===== config.mk =====
export PLATFORM = asap7
export DESIGN_NAME = mult_rr_scheduler_flat
export DESIGN_NICKNAME = d
export VERILOG_FILES = /design/src/rtl/mult_rr_scheduler_if.sv /design/src/rtl/mult_rr_scheduler.sv /design/src/flat_wrapper.sv
export SDC_FILE = /design/constraint.sdc
export NUM_CORES = 1
export LEC_CHECK = 0
export BUFFER_PORTS_ARGS = -buffer_cell BUFx4_ASAP7_75t_R
export CAP_MARGIN = 25
export CORE_MARGIN = 3
export CORE_UTILIZATION = 53
export CORNER = BC
export CTS_BUF_LIST = BUFx4_ASAP7_75t_R
export CTS_CLUSTER_DIAMETER = 20
export DETAILED_ROUTE_END_ITERATION = 7
export PLACE_DENSITY = 0.9
export SYNTH_ARGS = -nofsm -noshare
export SYNTH_HDL_FRONTEND = slang
export SYNTH_SLANG_ARGS = --single-unit

===== constraint.sdc =====
# times in ps, capacitances in fF
create_clock -name clk -period 650 [get_ports clk]
set_clock_uncertainty 20 [all_clocks]
set_input_delay 32.5 -clock clk [delete_from_list [all_inputs] [get_ports clk]]
set_output_delay 32.5 -clock clk [all_outputs]
set_load 1 [all_outputs]

===== src/rtl/mult_rr_scheduler_if.sv =====
// Signal bundle between the round-robin multiply scheduler, its requesters and the
// shared sequential multiply unit. The slave modport is the scheduler's view.
interface mult_rr_scheduler_if #(
  parameter int IDW   = 2,
  parameter int WIDTH = 32
);
  localparam int NREQ = 2 ** IDW;

  logic [NREQ-1:0]       req_valid;
  logic [NREQ-1:0]       req_ready;
  logic [NREQ*WIDTH-1:0] req_mcand;
  logic [NREQ*WIDTH-1:0] req_mplier;

  logic                  rsp_valid;
  logic                  rsp_ready;
  logic [IDW-1:0]        rsp_id;
  logic [2*WIDTH-1:0]    rsp_prod;
  logic                  rsp_err;

  logic                  mul_reset;
  logic [WIDTH-1:0]      mul_mcand;
  logic [WIDTH-1:0]      mul_mplier;
  logic                  mul_fin;
  logic [2*WIDTH-1:0]    mul_prod;

  modport slave (
    input  req_valid, req_mcand, req_mplier, rsp_ready, mul_fin, mul_prod,
    output req_ready, rsp_valid, rsp_id, rsp_prod, rsp_err,
           mul_reset, mul_mcand, mul_mplier
  );

  modport master (
    output req_valid, req_mcand, req_mplier, rsp_ready, mul_fin, mul_prod,
    input  req_ready, rsp_valid, rsp_id, rsp_prod, rsp_err,
           mul_reset, mul_mcand, mul_mplier
  );
endinterface


===== src/rtl/mult_rr_scheduler.sv =====
// Round-robin scheduler sharing one sequential multiply unit among 2**IDW requesters:
// grants one job, pulses the unit's start reset, waits for fin (or times out), returns the product.
module mult_rr_scheduler #(
  parameter int IDW     = 2,
  parameter int WIDTH   = 32,
  parameter int TIMEOUT = 64
) (
  input  logic               clk,
  input  logic               reset_n,
  mult_rr_scheduler_if.slave bus,
  output logic               busy,
  output logic               err_timeout
);
  localparam int NREQ  = 2 ** IDW;
  localparam int CNT_W = (TIMEOUT > 1) ? $clog2(TIMEOUT) : 1;
  localparam logic [CNT_W-1:0] CNT_LAST = CNT_W'(TIMEOUT - 1);

  typedef enum logic [1:0] {IDLE, START, RUN, RESP} state_e;

  state_e               state_q, state_d;
  logic [IDW-1:0]       ptr_q;
  logic [IDW-1:0]       id_q;
  logic [WIDTH-1:0]     mcand_q, mplier_q;
  logic [2*WIDTH-1:0]   prod_q;
  logic                 err_q;
  logic                 err_timeout_q;
  logic [CNT_W-1:0]     cnt_q;

  logic                 grant_any;
  logic [IDW-1:0]       grant_id;
  logic [IDW-1:0]       idx;
  logic                 run_done;

  // Search starts one past the last winner, so each waiting requester is
  // served within NREQ-1 jobs.
  always_comb begin
    // NOTE: every signal written here gets a default first, so no latch is inferred.
    grant_any = 1'b0;
    grant_id  = '0;
    idx       = '0;
    for (int off = 1; off <= NREQ; off++) begin
      idx = ptr_q + IDW'(off);
      if (!grant_any && bus.req_valid[idx]) begin
        grant_any = 1'b1;
        grant_id  = idx;
      end
    end
  end

  assign run_done = bus.mul_fin || (cnt_q == CNT_LAST);

  always_ff @(posedge clk or negedge reset_n) begin
    // NOTE: sequential state uses non-blocking assignments so all registers update together.
    if (!reset_n) state_q <= IDLE;
    else          state_q <= state_d;
  end

  always_comb begin
    state_d = state_q;
    case (state_q)
      IDLE:    if (grant_any)     state_d = START;
      START:                      state_d = RUN;
      RUN:     if (run_done)      state_d = RESP;
      RESP:    if (bus.rsp_ready) state_d = IDLE;
      default:                    state_d = IDLE;
    endcase
  end

  always_comb begin
    bus.req_ready = '0;
    bus.mul_reset = 1'b0;
    bus.rsp_valid = 1'b0;
    busy          = 1'b1;
    case (state_q)
      IDLE: begin
        busy = 1'b0;
        if (grant_any) bus.req_ready[grant_id] = 1'b1;
      end
      START:   bus.mul_reset = 1'b1;
      RESP:    bus.rsp_valid = 1'b1;
      default: ;
    endcase
  end

  // Job datapath: operands and id latched at grant, result captured at end of RUN.
  always_ff @(posedge clk or negedge reset_n) begin
    if (!reset_n) begin
      ptr_q         <= IDW'(NREQ - 1);
      id_q          <= '0;
      mcand_q       <= '0;
      mplier_q      <= '0;
      prod_q        <= '0;
      err_q         <= 1'b0;
      err_timeout_q <= 1'b0;
      cnt_q         <= '0;
    end else begin
      case (state_q)
        IDLE: begin
          if (grant_any) begin
            mcand_q  <= bus.req_mcand[grant_id*WIDTH +: WIDTH];
            mplier_q <= bus.req_mplier[grant_id*WIDTH +: WIDTH];
            id_q     <= grant_id;
            ptr_q    <= grant_id;
          end
        end
        START: cnt_q <= '0;
        RUN: begin
          if (bus.mul_fin) begin
            prod_q <= bus.mul_prod;
            err_q  <= 1'b0;
          end else if (cnt_q == CNT_LAST) begin
            prod_q        <= '0;
            err_q         <= 1'b1;
            err_timeout_q <= 1'b1;
          end else begin
            cnt_q <= cnt_q + 1'b1;
          end
        end
        default: ;
      endcase
    end
  end

  assign bus.mul_mcand  = mcand_q;
  assign bus.mul_mplier = mplier_q;
  assign bus.rsp_id     = id_q;
  assign bus.rsp_prod   = prod_q;
  assign bus.rsp_err    = err_q;
  assign err_timeout    = err_timeout_q;
endmodule

===== src/flat_wrapper.sv =====
// flat-port wrapper written by rule: the top's interface ports become plain ports
module mult_rr_scheduler_flat 
#(
  parameter int IDW     = 2,
  parameter int WIDTH   = 32,
  parameter int TIMEOUT = 64
)
  (clk, reset_n, busy, err_timeout, bus_req_valid, bus_req_mcand, bus_req_mplier, bus_rsp_ready, bus_mul_fin, bus_mul_prod, bus_req_ready, bus_rsp_valid, bus_rsp_id, bus_rsp_prod, bus_rsp_err, bus_mul_reset, bus_mul_mcand, bus_mul_mplier);
  mult_rr_scheduler_if #(.IDW(IDW), .WIDTH(WIDTH)) bus_i ();
  input  logic clk;
  input  logic reset_n;
  output logic busy;
  output logic err_timeout;
  input wire logic [$bits(bus_i.req_valid)-1:0] bus_req_valid;
  input wire logic [$bits(bus_i.req_mcand)-1:0] bus_req_mcand;
  input wire logic [$bits(bus_i.req_mplier)-1:0] bus_req_mplier;
  input wire logic [$bits(bus_i.rsp_ready)-1:0] bus_rsp_ready;
  input wire logic [$bits(bus_i.mul_fin)-1:0] bus_mul_fin;
  input wire logic [$bits(bus_i.mul_prod)-1:0] bus_mul_prod;
  output wire logic [$bits(bus_i.req_ready)-1:0] bus_req_ready;
  output wire logic [$bits(bus_i.rsp_valid)-1:0] bus_rsp_valid;
  output wire logic [$bits(bus_i.rsp_id)-1:0] bus_rsp_id;
  output wire logic [$bits(bus_i.rsp_prod)-1:0] bus_rsp_prod;
  output wire logic [$bits(bus_i.rsp_err)-1:0] bus_rsp_err;
  output wire logic [$bits(bus_i.mul_reset)-1:0] bus_mul_reset;
  output wire logic [$bits(bus_i.mul_mcand)-1:0] bus_mul_mcand;
  output wire logic [$bits(bus_i.mul_mplier)-1:0] bus_mul_mplier;
  assign bus_i.req_valid = bus_req_valid;
  assign bus_i.req_mcand = bus_req_mcand;
  assign bus_i.req_mplier = bus_req_mplier;
  assign bus_i.rsp_ready = bus_rsp_ready;
  assign bus_i.mul_fin = bus_mul_fin;
  assign bus_i.mul_prod = bus_mul_prod;
  assign bus_req_ready = bus_i.req_ready;
  assign bus_rsp_valid = bus_i.rsp_valid;
  assign bus_rsp_id = bus_i.rsp_id;
  assign bus_rsp_prod = bus_i.rsp_prod;
  assign bus_rsp_err = bus_i.rsp_err;
  assign bus_mul_reset = bus_i.mul_reset;
  assign bus_mul_mcand = bus_i.mul_mcand;
  assign bus_mul_mplier = bus_i.mul_mplier;
  mult_rr_scheduler #(.IDW(IDW), .WIDTH(WIDTH), .TIMEOUT(TIMEOUT)) u_core (.clk(clk), .reset_n(reset_n), .bus(bus_i), .busy(busy), .err_timeout(err_timeout));
endmodule

===== asap7_excerpts/config.mk =====
# Some lines of asap7/config.mk
# The design's config.mk overrides what is set with ?=.
export DONT_USE_CELLS          = *x1p*_ASAP7* *xp*_ASAP7*
export DONT_USE_CELLS          += SDF* ICG*
export PLACE_DENSITY ?= 0.60
export MIN_ROUTING_LAYER       ?= M2
export MIN_CLK_ROUTING_LAYER   ?= M4
export MAX_ROUTING_LAYER       ?= M7

===== asap7_excerpts/tech.lef =====
# Some lines of asap7/lef/asap7_tech_1x_201209.lef
LAYER M1
  TYPE ROUTING ;
  DIRECTION VERTICAL ;
  PITCH 0.036 ;
  WIDTH 0.018 ;
END M1
LAYER M2
  TYPE ROUTING ;
  DIRECTION HORIZONTAL ;
  WIDTH 0.018 ;
  PITCH 0.045 0.036 ;
END M2
LAYER M3
  TYPE ROUTING ;
  DIRECTION VERTICAL ;
  PITCH 0.036 ;
  WIDTH 0.018 ;
END M3
LAYER M4
  TYPE ROUTING ;
  DIRECTION HORIZONTAL ;
  PITCH 0.048 ;
  WIDTH 0.024 ;
END M4
LAYER M5
  TYPE ROUTING ;
  DIRECTION VERTICAL ;
  PITCH 0.048 ;
  WIDTH 0.024 ;
END M5
LAYER M6
  TYPE ROUTING ;
  DIRECTION HORIZONTAL ;
  PITCH 0.064 ;
  WIDTH 0.032 ;
END M6
LAYER M7
  TYPE ROUTING ;
  DIRECTION VERTICAL ;
  PITCH 0.064 ;
  WIDTH 0.032 ;
  TYPE ROUTING ;
  DIRECTION VERTICAL ;
END M7
# Some lines of asap7/lef/asap7sc7p5t_28_R_1x_220121a.lef
SITE asap7sc7p5t
  CLASS CORE ;
  SIZE 0.054 BY 0.270 ;
END asap7sc7p5t

===== asap7_excerpts/setRC.tcl =====
# Some lines of asap7/setRC.tcl
# Resistance in kohm and capacitance in fF, per um of wire. Final timing uses extracted values instead.
set_layer_rc -layer M2 -resistance 4.62311E-02 -capacitance 1.84542E-01
set_layer_rc -layer M3 -resistance 3.63251E-02 -capacitance 1.53955E-01
set_layer_rc -layer M4 -resistance 2.03083E-02 -capacitance 1.89434E-01
set_layer_rc -layer M5 -resistance 1.93005E-02 -capacitance 1.71593E-01
set_layer_rc -layer M6 -resistance 1.18619E-02 -capacitance 1.76146E-01
set_layer_rc -layer M7 -resistance 1.25311E-02 -capacitance 1.47030E-01
set_wire_rc -signal -resistance 3.23151E-02 -capacitance 1.73323E-01
set_wire_rc -clock -resistance 5.13971E-02 -capacitance 1.44549E-01

===== asap7_excerpts/cells.lib =====
/* An excerpt, not the whole library; the values are those that the flow read. Cells: for some kinds
   of gate, the type with the most instances after synthesis of run 1. Some cells of the worst setup
   path after layout of run 1 are included. Some of that path's arcs have their delay table, in
   full. Units and nominal conditions, the same in each file, are given once. Everything else is
   left out. */
/* asap7/lib/NLDM/asap7sc7p5t_AO_RVT_FF_nldm_211120.lib.gz */
library (asap7sc7p5t_AO_RVT_FF_nldm_211120) {
  delay_model : table_lookup;
  capacitive_load_unit (1,ff);
  leakage_power_unit : "1pW";
  time_unit : "1ps";
  voltage_unit : "1V";
  nom_temperature : 0;
  nom_voltage : 0.77;
  operating_conditions (PVT_0P77V_0C) {
    process : 1;
    temperature : 0;
    voltage : 0.77;
  }
  lu_table_template (delay_template_7x7_x1) {
    variable_1 : input_net_transition;
    variable_2 : total_output_net_capacitance;
  }
  cell (AO21x1_ASAP7_75t_R) {
    area : 0.08748;
    pin (Y) {
      direction : output;
      function : "(A1 * A2) + (B)";
      timing () {
        related_pin : "A1";
        timing_sense : positive_unate;
        timing_type : combinational;
        cell_rise (delay_template_7x7_x1) {
          index_1 ("5, 10, 20, 40, 80, 160, 320");
          index_2 ("0.72, 1.44, 2.88, 5.76, 11.52, 23.04, 46.08");
          values ( \
            "12.3055, 14.5756, 18.6417, 26.3407, 41.4758, 71.6442, 131.91", \
            "13.1817, 15.4555, 19.5162, 27.1924, 42.3259, 72.4991, 132.773", \
            "14.6324, 16.9478, 21.0517, 28.7675, 43.9163, 74.0792, 134.357", \
            "16.6418, 18.9863, 23.1403, 30.9362, 46.1613, 76.3499, 136.627", \
            "19.4189, 21.8306, 26.0481, 33.8641, 49.1102, 79.3977, 139.703", \
            "22.4473, 25.0522, 29.416, 37.2563, 52.5083, 82.8766, 143.398", \
            "24.9463, 27.905, 32.6417, 40.7703, 56.2426, 86.6612, 147.136" \
          );
        }
      }
    }
    pin (A1) {
      direction : input;
      capacitance : 0.620008;
      rise_capacitance : 0.620008;
      fall_capacitance : 0.611597;
    }
    pin (A2) {
      direction : input;
      capacitance : 0.634173;
      rise_capacitance : 0.634173;
      fall_capacitance : 0.634001;
    }
    pin (B) {
      direction : input;
      capacitance : 0.634463;
      rise_capacitance : 0.626818;
      fall_capacitance : 0.634463;
    }
  }
}
/* asap7/lib/NLDM/asap7sc7p5t_INVBUF_RVT_FF_nldm_220122.lib.gz */
library (asap7sc7p5t_INVBUF_RVT_FF_nldm_211120) {
  cell (INVx1_ASAP7_75t_R) {
    area : 0.04374;
    leakage_power () {
      value : 32.6162;
    }
    pin (Y) {
      direction : output;
      function : "!A";
    }
    pin (A) {
      direction : input;
      capacitance : 0.683716;
      rise_capacitance : 0.683678;
      fall_capacitance : 0.683716;
    }
  }
}
/* asap7/lib/NLDM/asap7sc7p5t_SIMPLE_RVT_FF_nldm_211120.lib.gz */
library (asap7sc7p5t_SIMPLE_RVT_FF_nldm_250407) {
  lu_table_template (delay_template_7x7) {
    variable_1 : input_net_transition;
    variable_2 : total_output_net_capacitance;
  }
  cell (NAND2x1_ASAP7_75t_R) {
    area : 0.08748;
    cell_leakage_power : 73.0228;
    leakage_power () {
      value : 73.0228;
    }
    pin (Y) {
      direction : output;
      function : "(!A) + (!B)";
    }
    pin (A) {
      direction : input;
      capacitance : 1.07898;
      rise_capacitance : 1.07898;
      fall_capacitance : 1.04531;
    }
    pin (B) {
      direction : input;
      capacitance : 1.08055;
      rise_capacitance : 1.07894;
      fall_capacitance : 1.08055;
    }
  }
  cell (NOR2x1_ASAP7_75t_R) {
    area : 0.08748;
    pin (Y) {
      direction : output;
      function : "(!A * !B)";
      timing () {
        related_pin : "A";
        timing_sense : negative_unate;
        timing_type : combinational;
        cell_fall (delay_template_7x7) {
          index_1 ("5, 10, 20, 40, 80, 160, 320");
          index_2 ("0.72, 1.44, 2.88, 5.76, 11.52, 23.04, 46.08");
          values ( \
            "6.96654, 8.75091, 12.1944, 18.948, 32.341, 59.0431, 112.399", \
            "8.47459, 10.2766, 13.7406, 20.5226, 33.9263, 60.629, 113.963", \
            "10.7685, 13.0528, 16.8839, 23.7075, 37.1277, 63.8568, 117.242", \
            "13.8616, 16.8677, 21.8466, 29.9675, 43.6113, 70.3589, 123.718", \
            "18.0619, 21.9238, 28.4973, 39.1519, 55.9191, 83.3349, 136.721", \
            "23.8376, 28.8276, 37.3514, 51.4132, 73.4674, 107.691, 162.808", \
            "31.9482, 38.4618, 49.5851, 67.7862, 96.8577, 141.957, 211.3" \
          );
        }
      }
    }
    pin (A) {
      direction : input;
      capacitance : 1.08944;
      rise_capacitance : 1.05275;
      fall_capacitance : 1.08944;
    }
    pin (B) {
      direction : input;
      capacitance : 1.10419;
      rise_capacitance : 1.10419;
      fall_capacitance : 1.10223;
    }
  }
}
/* asap7/lib/NLDM/asap7sc7p5t_SEQ_RVT_FF_nldm_220123.lib */
library (asap7sc7p5t_SEQ_RVT_FF_nldm_220123) {
  cell (DFFASRHQNx1_ASAP7_75t_R) {
    area : 0.37908;
    leakage_power () {
      value : 190.671;
    }
    pin (QN) {
      direction : output;
      function : "IQN";
    }
    pin (CLK) {
      direction : input;
      capacitance : 0.503152;
      rise_capacitance : 0.503152;
      fall_capacitance : 0.502958;
    }
    pin (D) {
      direction : input;
      capacitance : 0.623429;
      rise_capacitance : 0.623429;
      fall_capacitance : 0.620511;
    }
    pin (RESETN) {
      direction : input;
      capacitance : 0.802909;
      rise_capacitance : 0.802909;
      fall_capacitance : 0.800303;
    }
    pin (SETN) {
      direction : input;
      capacitance : 1.16446;
      rise_capacitance : 1.16211;
      fall_capacitance : 1.16446;
    }
    ff (IQN,IQNN) {
      clear : "!SETN";
      clocked_on : "CLK";
      next_state : "!D";
      preset : "!RESETN";
    }
  }
}

# The excerpt's cells in the synthesized netlist of run 1

Instances and area:

| library cell     | number | total area (um^2) |
|---|---|---|
| INVx1            | 144    | 6.299 |
| DFFASRHQNx1      | 142    | 53.829 |
| NAND2x1          | 76     | 6.648 |
| AO21x1           | 33     | 2.887 |
| NOR2x1           | 2      | 0.175 |
| other types (24) | 419    | 49.237 |
| all cells        | 816    | 119.075 |

# Worst setup path after layout of run 1, arc by arc

Loads are pin plus wire capacitance. Wire resistance can move a delay away from a plain table lookup.

Path type: reg2out
Clock arrival at the launching flip-flop: 57.5 ps

Arc by arc:

| library cell | pins      | edges        | wire delay to the input (ps) | slew at the input (ps) | load capacitance (fF) | cell delay (ps) | output arrival (ps) |
|---|---|---|---|---|---|---|---|
| DFFASRHQNx1  | CLK to QN | rise to fall | 0.0                          | 23.7                   | 7.67                  | 66.2            | 123.7 |
| INVx1        | A to Y    | fall to rise | 0.1                          | 51.7                   | 3.18                  | 24.5            | 148.4 |
| AO21x1       | A1 to Y   | rise to rise | 0.4                          | 31.4                   | 0.80                  | 16.0            | 164.8 |
| AND4x2       | D to Y    | rise to rise | 0.1                          | 8.5                    | 46.26                 | 84.0            | 248.9 |
| NOR2x1       | A to Y    | rise to fall | 7.5                          | 158.0                  | 24.49                 | 106.9           | 363.3 |
| AND2x2       | A to Y    | fall to fall | 2.3                          | 157.0                  | 1.02                  | 42.1            | 407.7 |
| BUFx4        | A to Y    | fall to fall | 0.2                          | 10.7                   | 1.69                  | 19.6            | 427.4 |

Arrival time: 427.7 ps
Required time: 597.5 ps
Slack: 169.8 ps

==> results of run 1 <==
## worst max-delay path: cells and delay by family, from the launching register on
| kind | cells | cell delay (ps) |
|---|---|---|
| buffers and inverters | 2 | 44 |
| and+or+nand+nor | 3 | 233 |
| AOI/OAI and AO/OA | 1 | 16 |
| DFF | 1 | 66 |
## final timing paths
check	slack (ps)	end	cells after the start
max	170	bus_req_ready[0]	6
min	-1	u_core.bus.mul_mcand[6]$_DFFE_PN0P_	4
max reg2reg	219	u_core.bus.mul_mcand[31]$_DFFE_PN0P_	8
min reg2reg	21	u_core.bus.rsp_id[0]$_DFFE_PN0P_	1
max in group asynchronous	490	u_core.bus.mul_mplier[9]$_DFFE_PN0P_	5
min in group clk	0.6	u_core.bus.mul_mplier[4]$_DFFE_PN0P_	5
## cells by family after synthesis
family | share of synthesized area
AOI/OAI and AO/OA | 0.2890
buffers and inverters | 0.1124
DFF | 0.4521
other | 0.0003673
and+or+nand+nor | 0.1462
## registers in the layout (all words and copies together), names as in the netlist
| signal | cells |
|---|---|
| u_core.bus.mul_mcand | 32 |
| u_core.bus.mul_mplier | 32 |
| u_core.bus.rsp_err | 1 |
| u_core.bus.rsp_id | 2 |
| u_core.bus.rsp_prod | 64 |
| u_core.cnt_q | 6 |
| u_core.err_timeout | 1 |
| u_core.ptr_q | 2 |
| u_core.state_q | 2 |
## cell usage in the layout (no fill, tap or decap), drive strengths merged, types with 3 or more instances in the layout
| master | instances |
|---|---|
| TIEHI | 142 |
| OR2 | 34 |
| AOI21 | 15 |
| OAI21 | 9 |
| AND3 | 64 |
| BUF | 956 |
| AO221 | 41 |
| AO21 | 33 |
| OR3 | 6 |
| CKINVDC | 8 |
| AND2 | 12 |
| OA21 | 3 |
| AOI22 | 25 |
| NAND2 | 76 |
| INV | 151 |
| AOI221 | 25 |
| OA22 | 40 |
| DFFASRHQN | 142 |
| AO32 | 65 |
## power breakdown
group          total [mW]  internal, mW  switching [mW]
Sequential          0.659         0.563          0.0954
Combinational        1.59         0.858           0.734
Clock               0.251        0.0849           0.166
Total                2.50          1.51           0.995
## final cells by class
type	count	area (um^2)	area share
Multi-Input combinational cell	455	51.89	0.2479
Timing Repair Buffer	939	82.93	0.3961
Clock buffer	17	1.735	0.008287
Tie cell	142	6.211	0.02967
Inverter	144	6.299	0.03009
Tap cell	108	3.149	0.01504
Sequential cell	142	53.83	0.2571
Clock inverter	15	3.310	0.01581
## cells in the mapped netlist (all sizes together)
master and instances:
AND3 64, OR5 1, DFFASRHQN 142, AO221 41
AND2 12, OA22 40, AO32 65, NOR2 2
AO21 33, OAI21 9, OR2 34, OA21 3
AND4 1, INV 144, BUF 74, AO22 2
AOI22 25, OR3 6, AOI21 15, OR4 1
NAND2 76, TIEHI 1, AOI221 25
## routing by layer
layer	share of wire	wire length, um	global-route usage
M2	0.21	1501	0.2763
M3	0.45	3173	0.2733
M4	0.22	1603	0.1137
M5	0.12	840	0.1059
M6	0	0	0
M7	0.00070	5	0
==> results_dict.tcl, run 1 <==
set metrics [dict create \
    hold_viol_final 4 \
    h-tree-depth 4 \
    rsz0062_at_grt "false" \
    yosysWarnings 1 \
    cp-start-kind "flop" \
    synth_area_leader_cell "DFFASRHQNx1" \
    crit_required_ps 598 \
    place_congestion 0.5872 \
    post_drt_wl_per_cell_um 3.631 \
    dieArea_um2 440.5 \
    max_slew_margin 0.2889 \
    setup_tns_ps 0 \
    drt_first_iter_violations 689 \
    netlist_instances 816 \
    die_y_um 20.99 \
    vdd_drop_max_v 0.005819 \
    fin_crit_ps 480.2 \
    crit_path_end_kind "output port" \
    fill_cells 382 \
    hpwl_um 3799 \
    critical_path.reg2reg.startpoint "u_core.ptr_q[1]$_DFFE_PN1P_" \
    leakagePower_nw 111.5 \
    drtPass1Iterations 4 \
    syn_area_per_cell_um2 0.1459 \
    synth_top_area_share 0.4521 \
    cts_buffer_depth 2 \
    port_buffers 466 \
    timing.final.crit_share 0.7388 \
    vias_per_cell 7.953 \
    clock_latency_ps 58 \
    area_delta_synth_final_pct 75.82 \
    grt-ovfl-total 0 \
    initial_utilization 0.5460 \
    antenna_left 0 \
    io_pins 467 \
    worst_slew_pin_slew_ps 227.6 \
    ys_ff_latch 142 \
    post-place-ws_ps 246.0 \
    hold_slack_ps -1.238 \
    status "finished, violations left" \
    violations "hold timing" \
    crit_chain "INVx1 -> AO21x1 -> AND4x2 -> NOR2x1 -> AND2x2 -> BUFx4" \
    cts.sinks 142 \
    critPathArrivalTime_ps 428 \
    power_mw 2.502 \
    post_cts_resized 0 \
    n_antenna_cell 0 \
    placed_area_um2 170.2 \
    slew_violations 0 \
    clk_pin_slew_worst_paths_ps 24 \
    setup_slack_ps 169.8 \
    hold_class "primary input to asynchronous set/reset pin" \
    die_w_um 20.99 \
    grt_first_pass_wirelength_um 8144 \
    crit_path_top_delay_cell "NOR2x1" \
    grt_pass1_vias 12310 \
    cap_violations 0 \
    synth_seq_area_share 0.4521 \
    drive_gt1_frac 0.5734 \
    vias 15600 \
    worst_path_largest_cell_delay_ps 107 \
    post-route-util 0.9600 \
    fmax_ghz 2.082 \
    power_per_cell_area_nw_per_um2 11950 \
    hold_buffers 300 \
    synth_area_leaders "DFFASRHQNx1, AO32x1, NAND2x1" \
    drc 0 \
    nets 2169 \
    cts-root-buf "BUFx4" \
    grt_start_max_net_pins 70 \
    dp.cells 1465 \
    netlist_area_um2 119.1 \
    rows 54 \
    crit_fanout 47 \
    cts_buffers 17 \
    cts_tree "built" \
    finalWirelength_um 7125 \
    final_cells 1962 \
    cp-startpoint "u_core.ptr_q[1]$_DFFE_PN1P_" \
    setup_viol 0 \
    grt_use_total 0.1538 \
    core_area_um2 218.1 \
    fin_area_um2 209.4 \
    ys_types 29 \
    postCtsSetupBuffers 0 \
    crit_type "flop to output port" \
]
(Power assumes the default switching activity.)
==> run 2, diff against run 1 <==
--- a/config.mk
+++ b/config.mk
@@ -8,12 +8,12 @@
 export BUFFER_PORTS_ARGS = -buffer_cell BUFx4_ASAP7_75t_R
 export CAP_MARGIN = 25
 export CORE_MARGIN = 3
-export CORE_UTILIZATION = 53
+export CORE_UTILIZATION = 49
 export CORNER = BC
 export CTS_BUF_LIST = BUFx4_ASAP7_75t_R
 export CTS_CLUSTER_DIAMETER = 20
 export DETAILED_ROUTE_END_ITERATION = 7
-export PLACE_DENSITY = 0.9
+export PLACE_DENSITY = 0.84
 export SYNTH_ARGS = -nofsm -noshare
 export SYNTH_HDL_FRONTEND = slang
 export SYNTH_SLANG_ARGS = --single-unit
==> constraint.sdc (replaced) <==
# times in ps, capacitances in fF
create_clock -name clk -period 469 [get_ports clk]
set_clock_uncertainty 20 [all_clocks]
set_input_delay 23.45 -clock clk [delete_from_list [all_inputs] [get_ports clk]]
set_output_delay 23.45 -clock clk [all_outputs]
set_load 1 [all_outputs]
==> run 2 against run 1 <==
  * The run now ends clean
  * Global-route usage decreased by 1.4 points
  * Design area rose by 5.2%
  * Highest routed layer is now M6
  * Via count rose by 3.3%
  * Non-clock buffer count rose by 154
  * Register-to-register slack worse by 140 ps
  * Hold slack better by 1.9 ps
  * Largest cell class unchanged
  * Largest power group unchanged
  * Sequential share of layout area fell by 1.3 points
  * Setup slack got worse by 130 ps
  * Count of clock-buffer cells in the layout is the same
==> results_dict.tcl, run 2 (synthesized netlist as in run 1, its figures left out) <==
set metrics [dict create \
    area_delta_synth_final_pct 84.98 \
    vdd_drop_max_v 0.007318 \
    post_drt_wl_per_cell_um 3.406 \
    crit_path_end_kind "output port" \
    post-place-ws_ps 127.6 \
    wl_m2_um 1566 \
    cts.sinks 142 \
    topRoutingLayerUsed "M6" \
    leakagePower_nw 117.3 \
    final_common_cell "BUFx2" \
    antenna_left 0 \
    grt_use_total 0.1401 \
    max_slew_margin 0.1578 \
    die_y_um 21.59 \
    dr_wl_m3_um 3268 \
    rows 56 \
    dieArea_um2 466.0 \
    hpwl_um 3788 \
    cap_violations 0 \
    place_congestion 0.5896 \
    grt_start_max_net_pins 116 \
    crit_fanout 30 \
    cp-start-kind "flop" \
    hold_class "primary input to flop" \
    final_cells 2120 \
    nets 2323 \
    drc 0 \
    postCtsSetupBuffers 0 \
    power_mw 3.550 \
    wl_m4_um 1665 \
    cts-root-buf "BUFx4" \
    setup_viol 0 \
    worst_slew_pin_slew_ps 269.5 \
    h-tree-depth 4 \
    fin_crit_ps 432.4 \
    placed_area_um2 169.8 \
    io_pins 467 \
    crit_type "flop to output port" \
    clock_latency_ps 58 \
    hold_viol_final 0 \
    finalWirelength_um 7220 \
    drive_gt1_frac 0.6061 \
    post-route-util 0.9367 \
    crit_required_ps 426 \
    vias_per_cell 7.601 \
    critPathArrivalTime_ps 389 \
    cts_tree "built" \
    grt_pass1_vias 12290 \
    clk_pin_slew_worst_paths_ps 23 \
    status "complete, no violations" \
    core_area_um2 235.1 \
    cts_buffers 17 \
    slew_violations 0 \
    n_antenna_cell 0 \
    grt_first_pass_wirelength_um 7912 \
    power_per_cell_area_nw_per_um2 16120 \
    hold_slack_ps 0.6457 \
    rsz0062_at_grt "false" \
    post_cts_resized 0 \
    vias 16120 \
    timing.final.crit_share 0.9219 \
    cts_buffer_depth 2 \
    drtPass1Iterations 6 \
    grt-ovfl-total 0 \
    setup_tns_ps 0 \
    die_w_um 21.59 \
    setup_slack_ps 36.63 \
    hold_buffers 304 \
    drt_first_iter_violations 535 \
    fmax_ghz 2.313 \
    largest_register_ffs 64 \
    initial_utilization 0.5064 \
    dp.cells 1468 \
    final_cell_mix "BUFx2, BUFx4, INVx1" \
    fin_area_um2 220.3 \
    port_buffers 466 \
]
-- run 2: cell count changes in the layout (fill, tap and decap cells not counted) --
cell / previous run / this run
BUFx2: 464 / 620
CKINVDCx5p33: 2 / 5
BUFx16f: 2 / 0
BUFx12f: 1 / 0
BUFx3: 4 / 5
CKINVDCx6p67: 4 / 3
CKINVDCx8: 2 / 1
INVx3: 2 / 1
INVx4: 2 / 1
INVx5: 3 / 4
-- run 2: routing by layer --
layer | up-vias | track usage
M1 | 5120 | -
M2 | 7895 | 0.2520
M6 | 0 | 0
M5 | 13 | 0.09016
M3 | 2609 | 0.2456
M7 | - | 0
M4 | 478 | 0.1132
-- run 2: worst paths after layout --
check / end / slack [ps] / from / cells past startpoint
setup / recovery: bus_req_ready[0] / 37 / u_core.ptr_q[1]$_DFFE_PN1P_ / 6
hold / removal: u_core.bus.rsp_prod[13]$_DFFE_PN0P_ / 0.6 / bus_mul_prod[13] / 5
setup reg to reg: u_core.bus.mul_mplier[25]$_DFFE_PN0P_ / 75 / u_core.ptr_q[1]$_DFFE_PN1P_ / 8
hold reg to reg: u_core.bus.rsp_id[1]$_DFFE_PN0P_ / 19 / u_core.bus.rsp_id[1]$_DFFE_PN0P_ / 1
max in group asynchronous: u_core.ptr_q[0]$_DFFE_PN1P_ / 321 / reset_n / 3
min in group asynchronous: u_core.bus.mul_mcand[24]$_DFFE_PN0P_ / 2 / reset_n / 3
-- run 2: critical path, cell delays in order, from the launching register on --
cell and delay (ps):
DFFASRHQNx1 67, INVx1 25, AO21x1 20, AO221x2 52, NOR2x1 79, AND2x2 43
BUFx4 20
-- run 2: where the power goes --
| part | total (mW) | internal (mW) | switching [mW] | leakage, nW |
|---|---|---|---|---|
| Sequential | 0.915 | 0.781 | 0.133 | 16.7 |
| Clock | 0.346 | 0.117 | 0.228 | 2.69 |
| Combinational | 2.29 | 1.26 | 1.03 | 97.9 |
| Total | 3.55 | 2.16 | 1.39 | 117 |
-- run 2: final cells by class --
cell class	instances	area [um^2]
Timing Repair Buffer	1093	93.49
Sequential cell	142	53.83
Multi-Input combinational cell	455	51.89
Fill cell	538	14.89
Inverter	144	6.299
Tie cell	142	6.211
Clock inverter	15	3.543
Tap cell	112	3.266
Clock buffer	17	1.735
==> run 3, diff against run 2 <==
--- a/config.mk
+++ b/config.mk
@@ -8,12 +8,12 @@
 export BUFFER_PORTS_ARGS = -buffer_cell BUFx4_ASAP7_75t_R
 export CAP_MARGIN = 25
 export CORE_MARGIN = 3
-export CORE_UTILIZATION = 49
+export CORE_UTILIZATION = 35
 export CORNER = BC
 export CTS_BUF_LIST = BUFx4_ASAP7_75t_R
 export CTS_CLUSTER_DIAMETER = 20
 export DETAILED_ROUTE_END_ITERATION = 7
-export PLACE_DENSITY = 0.84
+export PLACE_DENSITY = 0.64
 export SYNTH_ARGS = -nofsm -noshare
 export SYNTH_HDL_FRONTEND = slang
 export SYNTH_SLANG_ARGS = --single-unit
==> run 3 against run 2 <==
  * Critical endpoint unchanged
  * Combinational power is 3% lower
  * Routed wire length shrank 23%
  * Setup slack improved by 36 ps
==> results_dict.tcl, run 3 (synthesized netlist as in run 1, its figures left out) <==
set metrics [dict create \
    status "complete, no violations" \
    finalWirelength_um 5552 \
    clk_pin_slew_worst_paths_ps 20 \
    setup_viol 0 \
    cap_violations 0 \
    crit_path_end_kind "output port" \
    dieArea_um2 597.5 \
    grt_use_total 0.1006 \
    io_pins 467 \
    post-route-util 0.6679 \
    drtPass1Iterations 4 \
    rows 67 \
    setup_tns_ps 0 \
    hold_buffers 306 \
    cts_buffer_depth 2 \
    clock_latency_ps 58 \
    fmax_ghz 2.522 \
    die_w_um 24.44 \
    rsz0062_at_grt "false" \
    crit_type "flop to output port" \
    drt_first_iter_violations 455 \
    worst_slew_pin_slew_ps 237.5 \
    drc 0 \
    max_slew_margin 0.2579 \
    hold_class "primary input to flop" \
    cp-start-kind "flop" \
    area_delta_synth_final_pct 86.84 \
    final_common_cell "BUFx2" \
    critPathArrivalTime_ps 353 \
    hpwl_um 3882 \
    slew_violations 0 \
    core_area_um2 333.1 \
    cts-root-buf "BUFx4" \
    postCtsSetupBuffers 0 \
    cts.sinks 142 \
    grt_pass1_vias 11670 \
    timing.final.crit_share 0.8456 \
    grt_start_max_net_pins 81 \
    antenna_left 0 \
    vdd_drop_max_v 0.005034 \
    final_cell_mix "BUFx2, BUFx4, INVx1" \
    cts_buffers 17 \
    vias 13980 \
    nets 2375 \
    power_per_cell_area_nw_per_um2 15290 \
    place_congestion 0.5623 \
    grt-ovfl-total 0 \
    cts_tree "built" \
    post_cts_resized 0 \
    power_mw 3.401 \
    die_y_um 24.44 \
    crit_fanout 30 \
    hold_viol_final 0 \
    vias_per_cell 6.376 \
    crit_required_ps 426 \
    h-tree-depth 4 \
    port_buffers 466 \
    post_drt_wl_per_cell_um 2.532 \
    n_antenna_cell 0 \
    fin_crit_ps 396.6 \
    initial_utilization 0.3575 \
    grt_first_pass_wirelength_um 7254 \
    leakagePower_nw 119.5 \
    drive_gt1_frac 0.6158 \
    largest_register_ffs 64 \
]
[run 3: cell types whose count changed in the layout (fill, tap and decap cells not counted)]
cell,delta
CKINVDCx8,-1
BUFx6f,+3
INVx4,+3
CKINVDCx6p67,-3
CKINVDCx5p33,-5
BUFx3,-3
INVx3,+2
INVx2,+3
BUFx2,+52
[run 3: worst paths after layout]
kind                       slack (ps)                               endpoint  cells past startpoint                            from
setup / recovery                   72                       bus_req_ready[0]                      6     u_core.ptr_q[1]$_DFFE_PN1P_
setup reg to reg                   78    u_core.bus.mul_mcand[7]$_DFFE_PN0P_                     11     u_core.ptr_q[1]$_DFFE_PN1P_
hold reg to reg                    18         u_core.err_timeout$_DFFE_PN0P_                      1  u_core.err_timeout$_DFFE_PN0P_
max in group asynchronous         322    u_core.bus.rsp_prod[21]$_DFFE_PN0P_                      6                         reset_n
hold / removal                      2  u_core.bus.mul_mplier[18]$_DFFE_PN0P_                      5              bus_req_mplier[82]
min in group asynchronous          12  u_core.bus.mul_mplier[22]$_DFFE_PN0P_                      5                         reset_n
[run 3: routing by layer]
metal	up-vias	part of all wire	global-route usage	wire length, um
M1	5223	-	-	-
M2	7236	0.28	0.1769	1579
M3	1246	0.42	0.1663	2332
M4	276	0.19	0.09122	1077
M5	2	0.10	0.07155	562
M6	0	0	0	0
M7	-	0	0	0
[run 3: per-stage QoR]
step	cell area [um^2]	worst slack, ps	hold slack (ps)	instances
floorplan	125.2	232.2	-22.34	957
global placement	170.6	135.8	16.81	1490
detailed placement	170.6	134.6	16.97	1490
CTS	195.8	67.85	-22.93	1827
global route	222.5	54.71	-3.046	2193
finish	222.5	72.43	1.711	2193
[run 3: critical path: stages, from the launching register on]
cell and delay, ps:
DFFASRHQNx1 64, INVx1 24, AO21x1 15, AND4x2 51, NOR2x1 73, AND2x2 40
BUFx4 19
[run 3: power breakdown]
part / switching (mW) / internal, mW / total, mW
clock: 0.185 / 0.103 / 0.288
sequential: 0.105 / 0.782 / 0.887
combinational: 0.926 / 1.30 / 2.23
total: 1.22 / 2.18 / 3.40
[run 3: final cells by class]
cell class / count / area [um^2]
clock buffers: 17 / 1.735
clock inverters: 14 / 1.152
fillers: 1574 / 110.6
inverters: 144 / 6.299
multi-input cells: 455 / 51.89
flip-flops and latches: 142 / 53.83
well taps: 134 / 3.907
tie cells: 142 / 6.211
repair buffers: 1145 / 97.45
